`config.mk`:
```
export PLATFORM = ihp-sg13g2
export DESIGN_NAME = mips_mc_seq
export DESIGN_NICKNAME = d
export VERILOG_FILES = /design/src/rtl/mips_mc_seq.sv
export SDC_FILE = /design/constraint.sdc
export NUM_CORES = 1
export LEC_CHECK = 0
export BUFFER_PORTS_ARGS = -buffer_cell sg13g2_buf_2
export CORE_ASPECT_RATIO = 1.2
export CORE_MARGIN = 20
export CORE_UTILIZATION = 40
export DETAILED_ROUTE_END_ITERATION = 8
export GPL_ROUTABILITY_DRIVEN = 0
export PLACE_DENSITY_LB_ADDON = 0.25
export SETUP_SLACK_MARGIN = 0.3
export SYNTH_ARGS = -nofsm -noshare
export SYNTH_HDL_FRONTEND = slang
export SYNTH_SLANG_ARGS = --single-unit
```
`constraint.sdc`:
```
create_clock -name clk -period 1.3 [get_ports clk]
set_input_delay 0.325 -clock clk [delete_from_list [all_inputs] [get_ports clk]]
set_output_delay 0.325 -clock clk [all_outputs]
set_load 0.05 [all_outputs]
```
`src/rtl/mips_mc_seq.sv`:
```
// Multicycle control sequencer for the Tiny MIPS datapath: walks each instruction
// through fetch/decode/exec/mem/writeback and issues the per-register enables.
module mips_mc_seq #(
  parameter int unsigned MEM_TIMEOUT = 15
) (
  input  logic        clk,
  input  logic        rst,
  input  logic        run,
  input  logic        dec_wreg,
  input  logic        dec_wmem,
  input  logic        dec_m2reg,
  input  logic [1:0]  dec_pcsrc,
  input  logic        dec_illegal,
  input  logic        br_taken,
  output logic        imem_req,
  input  logic        imem_ack,
  output logic        dmem_req,
  output logic        dmem_we,
  input  logic        dmem_ack,
  output logic        ir_we,
  output logic        alu_en,
  output logic        mdr_we,
  output logic        rf_we,
  output logic        pc_we,
  output logic [1:0]  pc_sel,
  output logic        busy,
  output logic        err,
  output logic [2:0]  state,
  output logic [31:0] instret
);

  typedef enum logic [2:0] {
    S_IDLE   = 3'd0,
    S_FETCH  = 3'd1,
    S_DECODE = 3'd2,
    S_EXEC   = 3'd3,
    S_MEM    = 3'd4,
    S_WB     = 3'd5,
    S_HALT   = 3'd6
  } state_t;

  localparam logic [7:0] TIMEOUT = 8'(MEM_TIMEOUT);

  state_t      r_state;
  state_t      w_next;
  logic [7:0]  r_wait;
  logic        r_err;
  logic [31:0] r_instret;
  logic        w_commit;
  logic        w_set_err;
  logic        w_wait_hit;
  logic        w_stall;

  // A not-taken conditional branch falls through to PC+4.
  function automatic logic [1:0] f_pc_sel(input logic [1:0] src, input logic taken);
    if (src == 2'b01 && !taken) begin
      return 2'b00;
    end
    return src;
  endfunction

  assign w_wait_hit = (r_wait == TIMEOUT);
  assign w_stall    = (imem_req && !imem_ack) || (dmem_req && !dmem_ack);

  always_comb begin
    w_next    = r_state;
    w_commit  = 1'b0;
    w_set_err = 1'b0;
    imem_req  = 1'b0;
    dmem_req  = 1'b0;
    dmem_we   = 1'b0;
    ir_we     = 1'b0;
    alu_en    = 1'b0;
    mdr_we    = 1'b0;
    rf_we     = 1'b0;
    pc_we     = 1'b0;
    pc_sel    = 2'b00;

    case (r_state)
      S_IDLE: begin
        if (run) begin
          w_next = S_FETCH;
        end
      end
      S_FETCH: begin
        imem_req = 1'b1;
        if (imem_ack) begin
          ir_we  = 1'b1;
          w_next = S_DECODE;
        end else if (w_wait_hit) begin
          w_set_err = 1'b1;
          w_next    = S_HALT;
        end
      end
      S_DECODE: begin
        if (dec_illegal) begin
          w_set_err = 1'b1;
          w_next    = S_HALT;
        end else begin
          w_next = S_EXEC;
        end
      end
      S_EXEC: begin
        alu_en = 1'b1;
        if (dec_wmem || dec_m2reg) begin
          w_next = S_MEM;
        end else if (dec_wreg) begin
          w_next = S_WB;
        end else begin
          w_commit = 1'b1;
        end
      end
      S_MEM: begin
        dmem_req = 1'b1;
        dmem_we  = dec_wmem;
        if (dmem_ack) begin
          if (dec_m2reg) begin
            mdr_we = 1'b1;
            w_next = S_WB;
          end else begin
            w_commit = 1'b1;
          end
        end else if (w_wait_hit) begin
          w_set_err = 1'b1;
          w_next    = S_HALT;
        end
      end
      S_WB: begin
        rf_we    = 1'b1;
        w_commit = 1'b1;
      end
      S_HALT: begin
        w_next = S_HALT;
      end
      default: begin
        w_next = S_IDLE;
      end
    endcase

    // Retirement: one PC update, then straight back to fetch unless run was withdrawn.
    if (w_commit) begin
      pc_we  = 1'b1;
      pc_sel = f_pc_sel(dec_pcsrc, br_taken);
      w_next = run ? S_FETCH : S_IDLE;
    end
  end

  always_ff @(posedge clk) begin
    if (rst) begin
      r_state   <= S_IDLE;
      r_wait    <= 8'd0;
      r_err     <= 1'b0;
      r_instret <= 32'd0;
    end else begin
      r_state <= w_next;
      if (w_next != r_state) begin
        r_wait <= 8'd0;
      end else if (w_stall) begin
        r_wait <= r_wait + 8'd1;
      end
      if (w_set_err) begin
        r_err <= 1'b1;
      end
      if (w_commit) begin
        r_instret <= r_instret + 32'd1;
      end
    end
  end

  assign state   = r_state;
  assign busy    = (r_state != S_IDLE) && (r_state != S_HALT);
  assign err     = r_err;
  assign instret = r_instret;

endmodule

```
==> run summary, run 1 <==
final setup margin - -0.170 ns
commonest non-fill, non-tap cell in the layout - buf_8
fin area - 7730 um2
failing checks - setup timing
Most Frequent Cell on Critical Path - buf_8
Synth Instances - 314
simple-gate share of the synthesized area - 29.1%
area of the multi-input gates - 2570 um2
initial antenna violation count - 0
Avg WL per Cell - 23.1 um
# DRC - 0
worst-skew pair later-pin latency - 0.23 ns
Setup Viol. Count Final - 49
post-synth top area share - 44.5%
drt pass-1 iters - 4
FMAX - 680 MHz
I/O pin total - 59
CP max-delay cell - dfrbpq_2
hold buffer count at cts - 0
antenna cells - 0
Die Width - 140 um
dpl hpwl - 7970 um
Pleak - 321 nW
post-synthesis compound-gate area fraction - 16.3%
shortest period the worst path allows - 1.47 ns
initial core utilization - 41.4%
CP Capture Type - output port
max-fanout violation count - 0
worst hold path class - input port to flip-flop
sequential share of power - 58.9%
Post-Route WL - 11,800 um
internal power - 2.50 mW
Fillers - 564
WHS Path Cells - 2
Worst slew margin - 90.7%
Yosys cell types - 30
Num CTS Buffers - 9
first-pass GRT wire length - 17,800 um
Final Max Tran Viols - 0
NumNets Final - 516
n_taps - 0
GRT overflow - 0
Crit Path Class - flip-flop to output port
post-synthesis register bit count - 44
combinational family with the most area after synthesis - simple AND/OR/NAND/NOR gates
Clock Path Buffers - 2
Reg area - 2190 um2
post-synthesis xor/xnor area fraction - 3.60%
gr usage total - 6.85%
vias - 2,843
Synthesis Warnings - 1
Syn Std Cell Area - 4840 um2
Seq/Total Area, Yosys - 44.5%
mux cell area share after synthesis - 0%
total power - 3.17 mW
most frequent cells in the layout - 52 x buf_8, 44 x tiehi, 43 x buf_2
WP data arrival - 1.15 ns
TritonCTS clock tree - done
Peak VDD IR - 5.01 mV
Row Count - 31
WP data required - 0.98 ns
Place WS - -0.0502 ns
Core Region - 11,700 um2
H-tree Lvls - 3
CP max stage delay - 0.19 ns
RSZ-0062 raised after global routing - true
Vias/cell - 5.59
power density cells - 410 nW/um2
sw frac - 21.0%
input/output buffers - 58
Clk network pwr share - 19.1%
DP Area - 6070 um2
synth-to-layout area growth - 59.8%
DRT antenna net count - 0
Max Clock Skew - 0.00664 ns
Die Footprint - 22,500 um2
# clock sinks - 44
Cell Chain, Critical Path - buf_1 > buf_8 > buf_8 > inv_2 > a21oi_1 > or2_1 > nor2b_2 > buf_8
top cells by area, synth - dfrbpq_1 45%, o21ai_1 7.5%, or3_1 7.1%, a21oi_1 6.2%, nand4_1 3.4%
drt first-iter violations - 192
Synth Area per Inst - 15.4 um2
FF-to-FF path depth - 12
CP Launch Type - flip-flop
Reg clk slew, reported paths - 0.05 ns
largest net degree at the start of global routing - 9
largest fanout on the critical path - 5
Final TNS setup - -4.18 ns
Max Cap Viol - 0
number of global-route vias before repair - 2,857
Net Switching - 667 uW
status - finished, violations left
fraction of layout instances using a drive strength above 1 - 37.5%
Least-Margin Pin Slew - 0.234 ns
Comb power frac - 22.0%
Chip Height - 160 um
Root Buffer - buf_4
Final Hold Viols - 0
leading area contributor after synthesis - dfrbpq_1
Tcrit/Tclk final - 113%
## worst max-delay path, delay by kind of cell, from the launching register on
kind / cells / cell delay (ns)
DFF: 1 / 0.19
and+or+nand+nor: 2 / 0.29
buffers and inverters: 5 / 0.37
AOI/OAI and AO/OA: 1 / 0.07
## final cells by class
cell class | instances | share of cell area (%)
repair buffers | 155 | 30.9
inverters | 15 | 1.13
tie cells | 44 | 4.13
multi-input cells | 235 | 33.3
clock buffers | 12 | 1.97
flip-flops and latches | 44 | 28.3
clock inverters | 4 | 0.281
## Yosys cell counts
cell      count
a21o_1        5
a21oi_1      33
a221oi_1      3
a22oi_1       2
and2_1       10
and3_1       10
and4_1        1
buf_1        12
buf_2         1
buf_4         2
buf_8         4
dfrbpq_1     44
inv_1        15
nand2_1      14
nand2b_1      7
nand3_1      12
nand3b_1      2
nand4_1      15
nor2_1       19
nor2b_1       5
nor3_1        9
nor4_1        4
nor4_2        1
o21ai_1      40
or2_1         3
or3_1        27
or4_1         1
tiehi         1
xnor2_1       5
xor2_1        7
## cells by family (layout without fill, tap and decap cells)
kind of cell           after synthesis  count (layout)
XOR/XNOR                            12              12
buffers and inverters               34             186
flip-flops                          44              44
other                                1              44
AO/OA/AOI/OAI                       83              83
AND/OR/NAND/NOR                    140             140
## power groups by stage
stage	clock, mW	sequential [mW]	combinational [mW]
2_1_floorplan	0	1.92	0.265
5_1_grt	0.685	1.86	0.736
6_report	0.607	1.86	0.697
3_3_place_gp	0	1.89	0.414
4_1_cts	0.632	1.86	0.628
3_5_place_dp	0	1.89	0.420
## stage by stage
| stage | util [%] | hold slack [ns] | cells |
|---|---|---|---|
| 6_report | 66.1 | 0.269 | 509 |
| 5_1_grt | 66.1 | 0.256 | 509 |
| 4_1_cts | 62.2 | 0.256 | 501 |
| 3_5_place_dp | 51.8 | 0.311 | 464 |
| 3_3_place_gp | 51.8 | 0.305 | 464 |
| 2_1_floorplan | - | 0.332 | 357 |
## worst paths after layout
kind                            slack [ns]                  endpoint                     start
worst max-delay path                 -0.17                 pc_sel[0]       state[0]$_SDFF_PP0_
worst min-delay path                  0.27  instret[27]$_SDFFE_PP0P_                       rst
worst max register to register       -0.14   instret[6]$_SDFFE_PP0P_       state[2]$_SDFF_PP0_
worst min register to register        0.33  instret[31]$_SDFFE_PP0P_  instret[31]$_SDFFE_PP0P_
## flip-flops by register name (all words and copies together), names as in the netlist
signal   count
err          1
r_wait       8
instret     32
state        3
## layer usage
layer	wire [um]	part of all wire [%]	vias up	GRT usage [%]
Metal1	-	-	1497	-
Metal2	6750	57	1265	18.6
Metal3	4580	39	81	9.58
Metal4	445	3.8	0	0.329
Metal5	0	0	-	0
## repair_timing
item / in CTS / in global routing
pin swaps: 17 / 30
setup buffers: 21 / 8
resized for setup: 138 / 60
endpoints found under the setup margin: 73 / 77
Note: power is estimated with default switching activity, not from simulation.
==> run 2, diff against run 1 <==
--- a/config.mk
+++ b/config.mk
@@ -7,7 +7,7 @@
 export LEC_CHECK = 0
 export BUFFER_PORTS_ARGS = -buffer_cell sg13g2_buf_2
 export CORE_ASPECT_RATIO = 1.2
-export CORE_MARGIN = 20
+export CORE_MARGIN = 24
 export CORE_UTILIZATION = 40
 export DETAILED_ROUTE_END_ITERATION = 8
 export GPL_ROUTABILITY_DRIVEN = 0
==> run 2 against run 1 <==
Worst hold slack lost 0.032 ns. The flow still finishes with violations (setup timing). Die area grew 11%. Clock skew shrank 0.00081 ns. Global-route usage shrank 0.76 points. Routed wire length shrank 2.7%. Sequential cell count is the same. Maximum frequency grew 5.4%. Clock power shrank 5.9%.
==> run summary, run 2 (same netlist as run 1, synthesis figures left out) <==
WP data required - 0.98 ns
failing checks - setup timing
Pleak - 336 nW
worst-skew pair later-pin latency - 0.23 ns
I/O pin total - 59
Vias/cell - 5.69
Least-Margin Pin Slew - 0.230 ns
Max Cap Viol - 0
Chip Height - 168 um
Comb power frac - 20.5%
power density cells - 401 nW/um2
Root Buffer - buf_4
Peak VDD IR - 4.01 mV
TritonCTS clock tree - done
# DRC - 0
initial antenna violation count - 0
Final TNS setup - -0.636 ns
DRT antenna net count - 0
Final Hold Slack - 0.237 ns
Core Region - 11,800 um2
commonest non-fill, non-tap cell in the layout - buf_8
status - finished, violations left
Fillers - 546
n_taps - 0
NumNets Final - 502
WP data arrival - 1.07 ns
Row Count - 31
Worst slew margin - 90.8%
Net Switching - 632 uW
largest net degree at the start of global routing - 9
Tcrit/Tclk final - 107%
Final Hold Viols - 0
sequential share of power - 60.8%
Max Clock Skew - 0.00582 ns
drt pass-1 iters - 4
GRT overflow - 0
number of global-route vias before repair - 2,817
number of flip-flops in the largest register - 32
shortest period the worst path allows - 1.39 ns
gr usage total - 6.10%
initial core utilization - 41.2%
first-pass GRT wire length - 17,400 um
drt first-iter violations - 172
synth-to-layout area growth - 58.2%
FMAX - 717 MHz
Setup Viol. Count Final - 22
Avg WL per Cell - 23.3 um
Clk network pwr share - 18.6%
Final Max Tran Viols - 0
sw frac - 20.6%
fraction of layout instances using a drive strength above 1 - 36.8%
Num CTS Buffers - 9
Die Footprint - 25,000 um2
worst hold path class - input port to flip-flop
# clock sinks - 44
RSZ-0062 raised after global routing - true
largest fanout on the critical path - 6
vias - 2,800
Clock Path Buffers - 2
dpl hpwl - 8220 um
antenna cells - 0
max-fanout violation count - 0
CP Launch Type - flip-flop
input/output buffers - 58
Post-Route WL - 11,500 um
internal power - 2.43 mW
H-tree Lvls - 3
most frequent cells in the layout - 55 x buf_8, 44 x tiehi, 40 x o21ai_1
Crit Path Class - flip-flop to output port
Die Width - 148 um
final setup margin - -0.0945 ns
CP Capture Type - output port
Reg clk slew, reported paths - 0.04 ns
run 2: final cells by class:
| type | instances | area [um2] | area share, % |
|---|---|---|---|
| multi-input combinational | 235 | 2590 | 33.8 |
| timing repair buffer | 141 | 2320 | 30.3 |
| sequential | 44 | 2180 | 28.5 |
| tie | 44 | 319 | 4.17 |
| clock buffer | 9 | 131 | 1.71 |
| inverter | 15 | 88.9 | 1.16 |
| clock inverter | 4 | 21.8 | 0.284 |
run 2: per-stage QoR:
step,setup slack [ns],cell area (um2),utilization [%],std cells,power (mW)
floorplan,-0.0787,5210,-,357,2.18
global placement,-0.0460,6030,51.3,462,2.30
detailed placement,-0.0645,6030,51.3,462,2.30
CTS,-0.116,6810,58.0,483,2.98
global route,-0.189,7660,65.1,492,3.18
finish,-0.0945,7660,65.1,492,3.07
run 2: worst max-delay path, cell delays in order, from the launching register on:
cell and delay, ns:
dfrbpq_2 0.20, buf_4 0.10, buf_16 0.07, inv_2 0.04
a21oi_1 0.07, or2_2 0.13, nor2b_2 0.12, buf_8 0.10
run 2: path summary, 6_finish.rpt:
kind                                               start                       end  slack, ns  depth (start not counted)
worst max-delay path                 state[0]$_SDFF_PP0_                 pc_sel[0]      -0.09                          7
worst min-delay path                                 rst       state[0]$_SDFF_PP0_       0.24                          2
worst max register to register       state[2]$_SDFF_PP0_  instret[10]$_SDFFE_PP0P_      -0.03                          9
worst min register to register  instret[31]$_SDFFE_PP0P_  instret[31]$_SDFFE_PP0P_       0.33                          2
run 2: power groups by stage:
stage	Sequential, mW	Clock, mW	Combinational (mW)
floorplan	1.92	0	0.265
global placement	1.89	0	0.409
detailed placement	1.89	0	0.412
CTS	1.86	0.588	0.525
global route	1.86	0.640	0.672
finish	1.87	0.571	0.630
run 2: layer usage:
metal	track usage, %	wire [um]	vias to the layer above
Metal2	16.1	6720	1276
Metal1	-	-	1472
Metal4	0	242	0
Metal5	0	0	-
Metal3	9.07	4480	52
run 2: repair_timing:
| action | in CTS | in global routing |
|---|---|---|
| setup buffers | 8 | 9 |
| setup endpoints to repair | 74 | 85 |
| resized for setup | 102 | 102 |
| pin swaps | 12 | 26 |
| hold buffers | 0 | 0 |
==> run 3, diff against run 2 <==
--- a/config.mk
+++ b/config.mk
@@ -5,14 +5,18 @@
 export SDC_FILE = /design/constraint.sdc
 export NUM_CORES = 1
 export LEC_CHECK = 0
+export ABC_AREA = 1
 export BUFFER_PORTS_ARGS = -buffer_cell sg13g2_buf_2
+export CELL_PAD_IN_SITES_DETAIL_PLACEMENT = 1
+export CELL_PAD_IN_SITES_GLOBAL_PLACEMENT = 2
 export CORE_ASPECT_RATIO = 1.2
 export CORE_MARGIN = 24
-export CORE_UTILIZATION = 40
+export CORE_UTILIZATION = 30
 export DETAILED_ROUTE_END_ITERATION = 8
 export GPL_ROUTABILITY_DRIVEN = 0
 export PLACE_DENSITY_LB_ADDON = 0.25
 export SETUP_SLACK_MARGIN = 0.3
+export SLEW_MARGIN = 40
 export SYNTH_ARGS = -nofsm -noshare
 export SYNTH_HDL_FRONTEND = slang
 export SYNTH_SLANG_ARGS = --single-unit
==> run 3 against run 2 <==
The run still ends with setup timing unresolved. Routed wire length rose by 27%. Count of clock-buffer cells in the layout rose by 3. Clock power rose by 11%. Critical path depth rose by 12. Clock skew rose by 0.0036 ns. Cell count rose by 23%. Worst setup slack got worse by 0.33 ns. Combinational power barely moved. Core utilization fell by 2.7 points. Critical endpoint is now instret[4]$_SDFFE_PP0P_.
==> run summary, run 3 <==
Core Region - 13,400 um2
Reg clk slew, reported paths - 0.05 ns
DRT antenna net count - 0
dpl hpwl - 8510 um
simple-gate share of the synthesized area - 33.7%
Max Cap Viol - 0
mux cell area share after synthesis - 0%
GRT overflow - 0
hold buffer count at cts - 0
I/O pin total - 59
largest fanout on the critical path - 4
leading area contributor after synthesis - dfrbpq_1
Seq/Total Area, Yosys - 51.8%
drt pass-1 iters - 4
Metal2 wire length - 9240 um
input/output buffers - 58
most frequent cells in the layout - 127 x buf_1, 70 x buf_2, 56 x buf_8
FMAX - 579 MHz
# clock sinks - 44
initial antenna violation count - 0
Chip Height - 177 um
Clock Path Buffers - 2
power density cells - 373 nW/um2
Post-Route WL - 14,600 um
number of flip-flops in the largest register - 32
TritonCTS clock tree - done
Vias/cell - 4.82
top-count cell post-synth - nor2_1
Fillers - 931
Tcrit/Tclk final - 133%
fin area - 8380 um2
RSZ-0062 raised after global routing - true
WP data arrival - 1.83 ns
Num CTS Buffers - 9
Yosys cell types - 27
CP max-delay cell - dfrbpq_2
Peak VDD IR - 3.55 mV
commonest non-fill, non-tap cell in the layout - buf_1
reg-to-reg critical path startpoint - state[0]$_SDFF_PP0_
Avg WL per Cell - 24.1 um
Root Buffer - buf_4
post-synthesis register bit count - 44
Post-synth top cells - 49 x nor2_1, 46 x inv_1, 44 x dfrbpq_1, 40 x nor3_1, 30 x nand2_1
Least-Margin Pin Slew - 0.294 ns
CP Launch Type - flip-flop
combinational family with the most area after synthesis - simple AND/OR/NAND/NOR gates
WHS Path Cells - 2
Synth Instances - 289
# DRC - 0
Crit. Startpoint - state[0]$_SDFF_PP0_
FF-to-FF path depth - 19
Crit Path Class - flip-flop to flip-flop
worst-skew pair later-pin latency - 0.23 ns
first-pass GRT wire length - 19,400 um
worst hold path class - flip-flop to flip-flop
failing checks - setup timing
drt first-iter violations - 117
initial core utilization - 31.0%
Final Hold Viols - 0
Synth Area per Inst - 14.4 um2
max-fanout violation count - 0
post-synthesis xor/xnor area fraction - 2.79%
Metal4 WL - 418 um
NumNets Final - 612
Max Clock Skew - 0.00947 ns
Syn Std Cell Area - 4160 um2
status - finished, violations left
shortest period the worst path allows - 1.73 ns
Pleak - 321 nW
Die Footprint - 27,500 um2
post-synth top area share - 51.8%
top cells by area, synth - dfrbpq_1 52%, nor3_1 8.7%, nor2_1 8.5%, inv_1 6.0%, nand2_1 5.2%
vias - 2,919
final setup margin - -0.426 ns
Metal3 routed WL - 4940 um
antenna cells - 0
post-synthesis compound-gate area fraction - 4.44%
Die Width - 156 um
Worst slew margin - 88.3%
DP Area - 5940 um2
Main synth FF type - dfrbpq_1
WP data required - 1.41 ns
synth-to-layout area growth - 101%
total power - 3.12 mW
H-tree Lvls - 3
n_taps - 0
Setup Viol. Count Final - 52
fraction of layout instances using a drive strength above 1 - 44.8%
CP max stage delay - 0.23 ns
number of global-route vias before repair - 2,972
Synthesis Warnings - 1
Final Max Tran Viols - 0
Cell Chain, Critical Path - buf_8 > inv_4 > nor2_2 > nand2_2 > nand3_1 > buf_2 > buf_2 > nand2_2 > inv_4 > buf_2 > buf_1 > buf_1 > buf_1 > buf_2 > buf_1 > buf_1 > buf_2 > nor2_2 > nor3_2
gr usage total - 6.22%
Row Count - 33
CP Capture Type - flip-flop
largest net degree at the start of global routing - 9
min-delay src - instret[26]$_SDFFE_PP0P_
[run 3: report_power, final]
group	switching, mW	internal (mW)
clock	0.342	0.290
sequential	0.0136	1.85
combinational	0.326	0.302
[run 3: cell families (layout without fill, tap and decap cells)]
logic type	after synthesis	count (layout)
XOR/XNOR	8	8
AND/OR/NAND/NOR	164	164
AO/OA/AOI/OAI	20	20
other	1	44
flip-flops	44	44
buffers and inverters	52	325
[run 3: repair_timing]
item	CTS	global route
endpoints found under the setup margin	80	83
setup buffers	61	26
resized for setup	142	123
pin swaps	23	22
gates cloned	0	0
[run 3: area by class of cell]
cell class                      count  area, um2  share of cell area (%)
Timing Repair Buffer              261       3230                    38.6
Sequential cell                    44       2170                    25.9
Multi-Input combinational cell    192       2140                    25.6
Inverter                           48        339                    4.05
Tie cell                           44        319                    3.81
Clock buffer                       12        152                    1.82
Clock inverter                      4       21.8                   0.260
[run 3: metrics by stage]
stage / cells / util (%) / hold WS (ns) / TNS, ns / worst slack, ns
after CTS: 579 / 54.8 / 0.322 / -6.50 / -0.214
after detailed placement: 502 / 44.3 / 0.305 / -11.88 / -0.421
after global placement: 502 / 44.3 / 0.304 / -9.52 / -0.335
after floorplan: 332 / - / 0.308 / -17.65 / -0.713
final: 605 / 62.5 / 0.324 / -14.63 / -0.426
after global routing: 605 / 62.5 / 0.343 / -20.60 / -0.564
[run 3: path summary, 6_finish.rpt]
kind,endpoint,slack [ns]
worst max-delay path,instret[4]$_SDFFE_PP0P_,-0.43
worst min-delay path,instret[26]$_SDFFE_PP0P_,0.32
worst max register to register,instret[4]$_SDFFE_PP0P_,-0.43
worst min register to register,instret[26]$_SDFFE_PP0P_,0.32
[run 3: worst max-delay path, delay by kind of cell, from the launching register on]
family / cells / cell delay, ns
buffers and inverters: 13 / 0.98
AND/OR/NAND/NOR: 6 / 0.41
flip-flops: 1 / 0.23
[run 3: metal layers]
| layer | GRT usage, % | share of wire (%) | up-vias |
|---|---|---|---|
| Metal1 | - | - | 1540 |
| Metal2 | 17.7 | 63 | 1324 |
| Metal3 | 8.19 | 34 | 55 |
| Metal4 | 0.0996 | 2.9 | 0 |
| Metal5 | 0 | 0 | - |
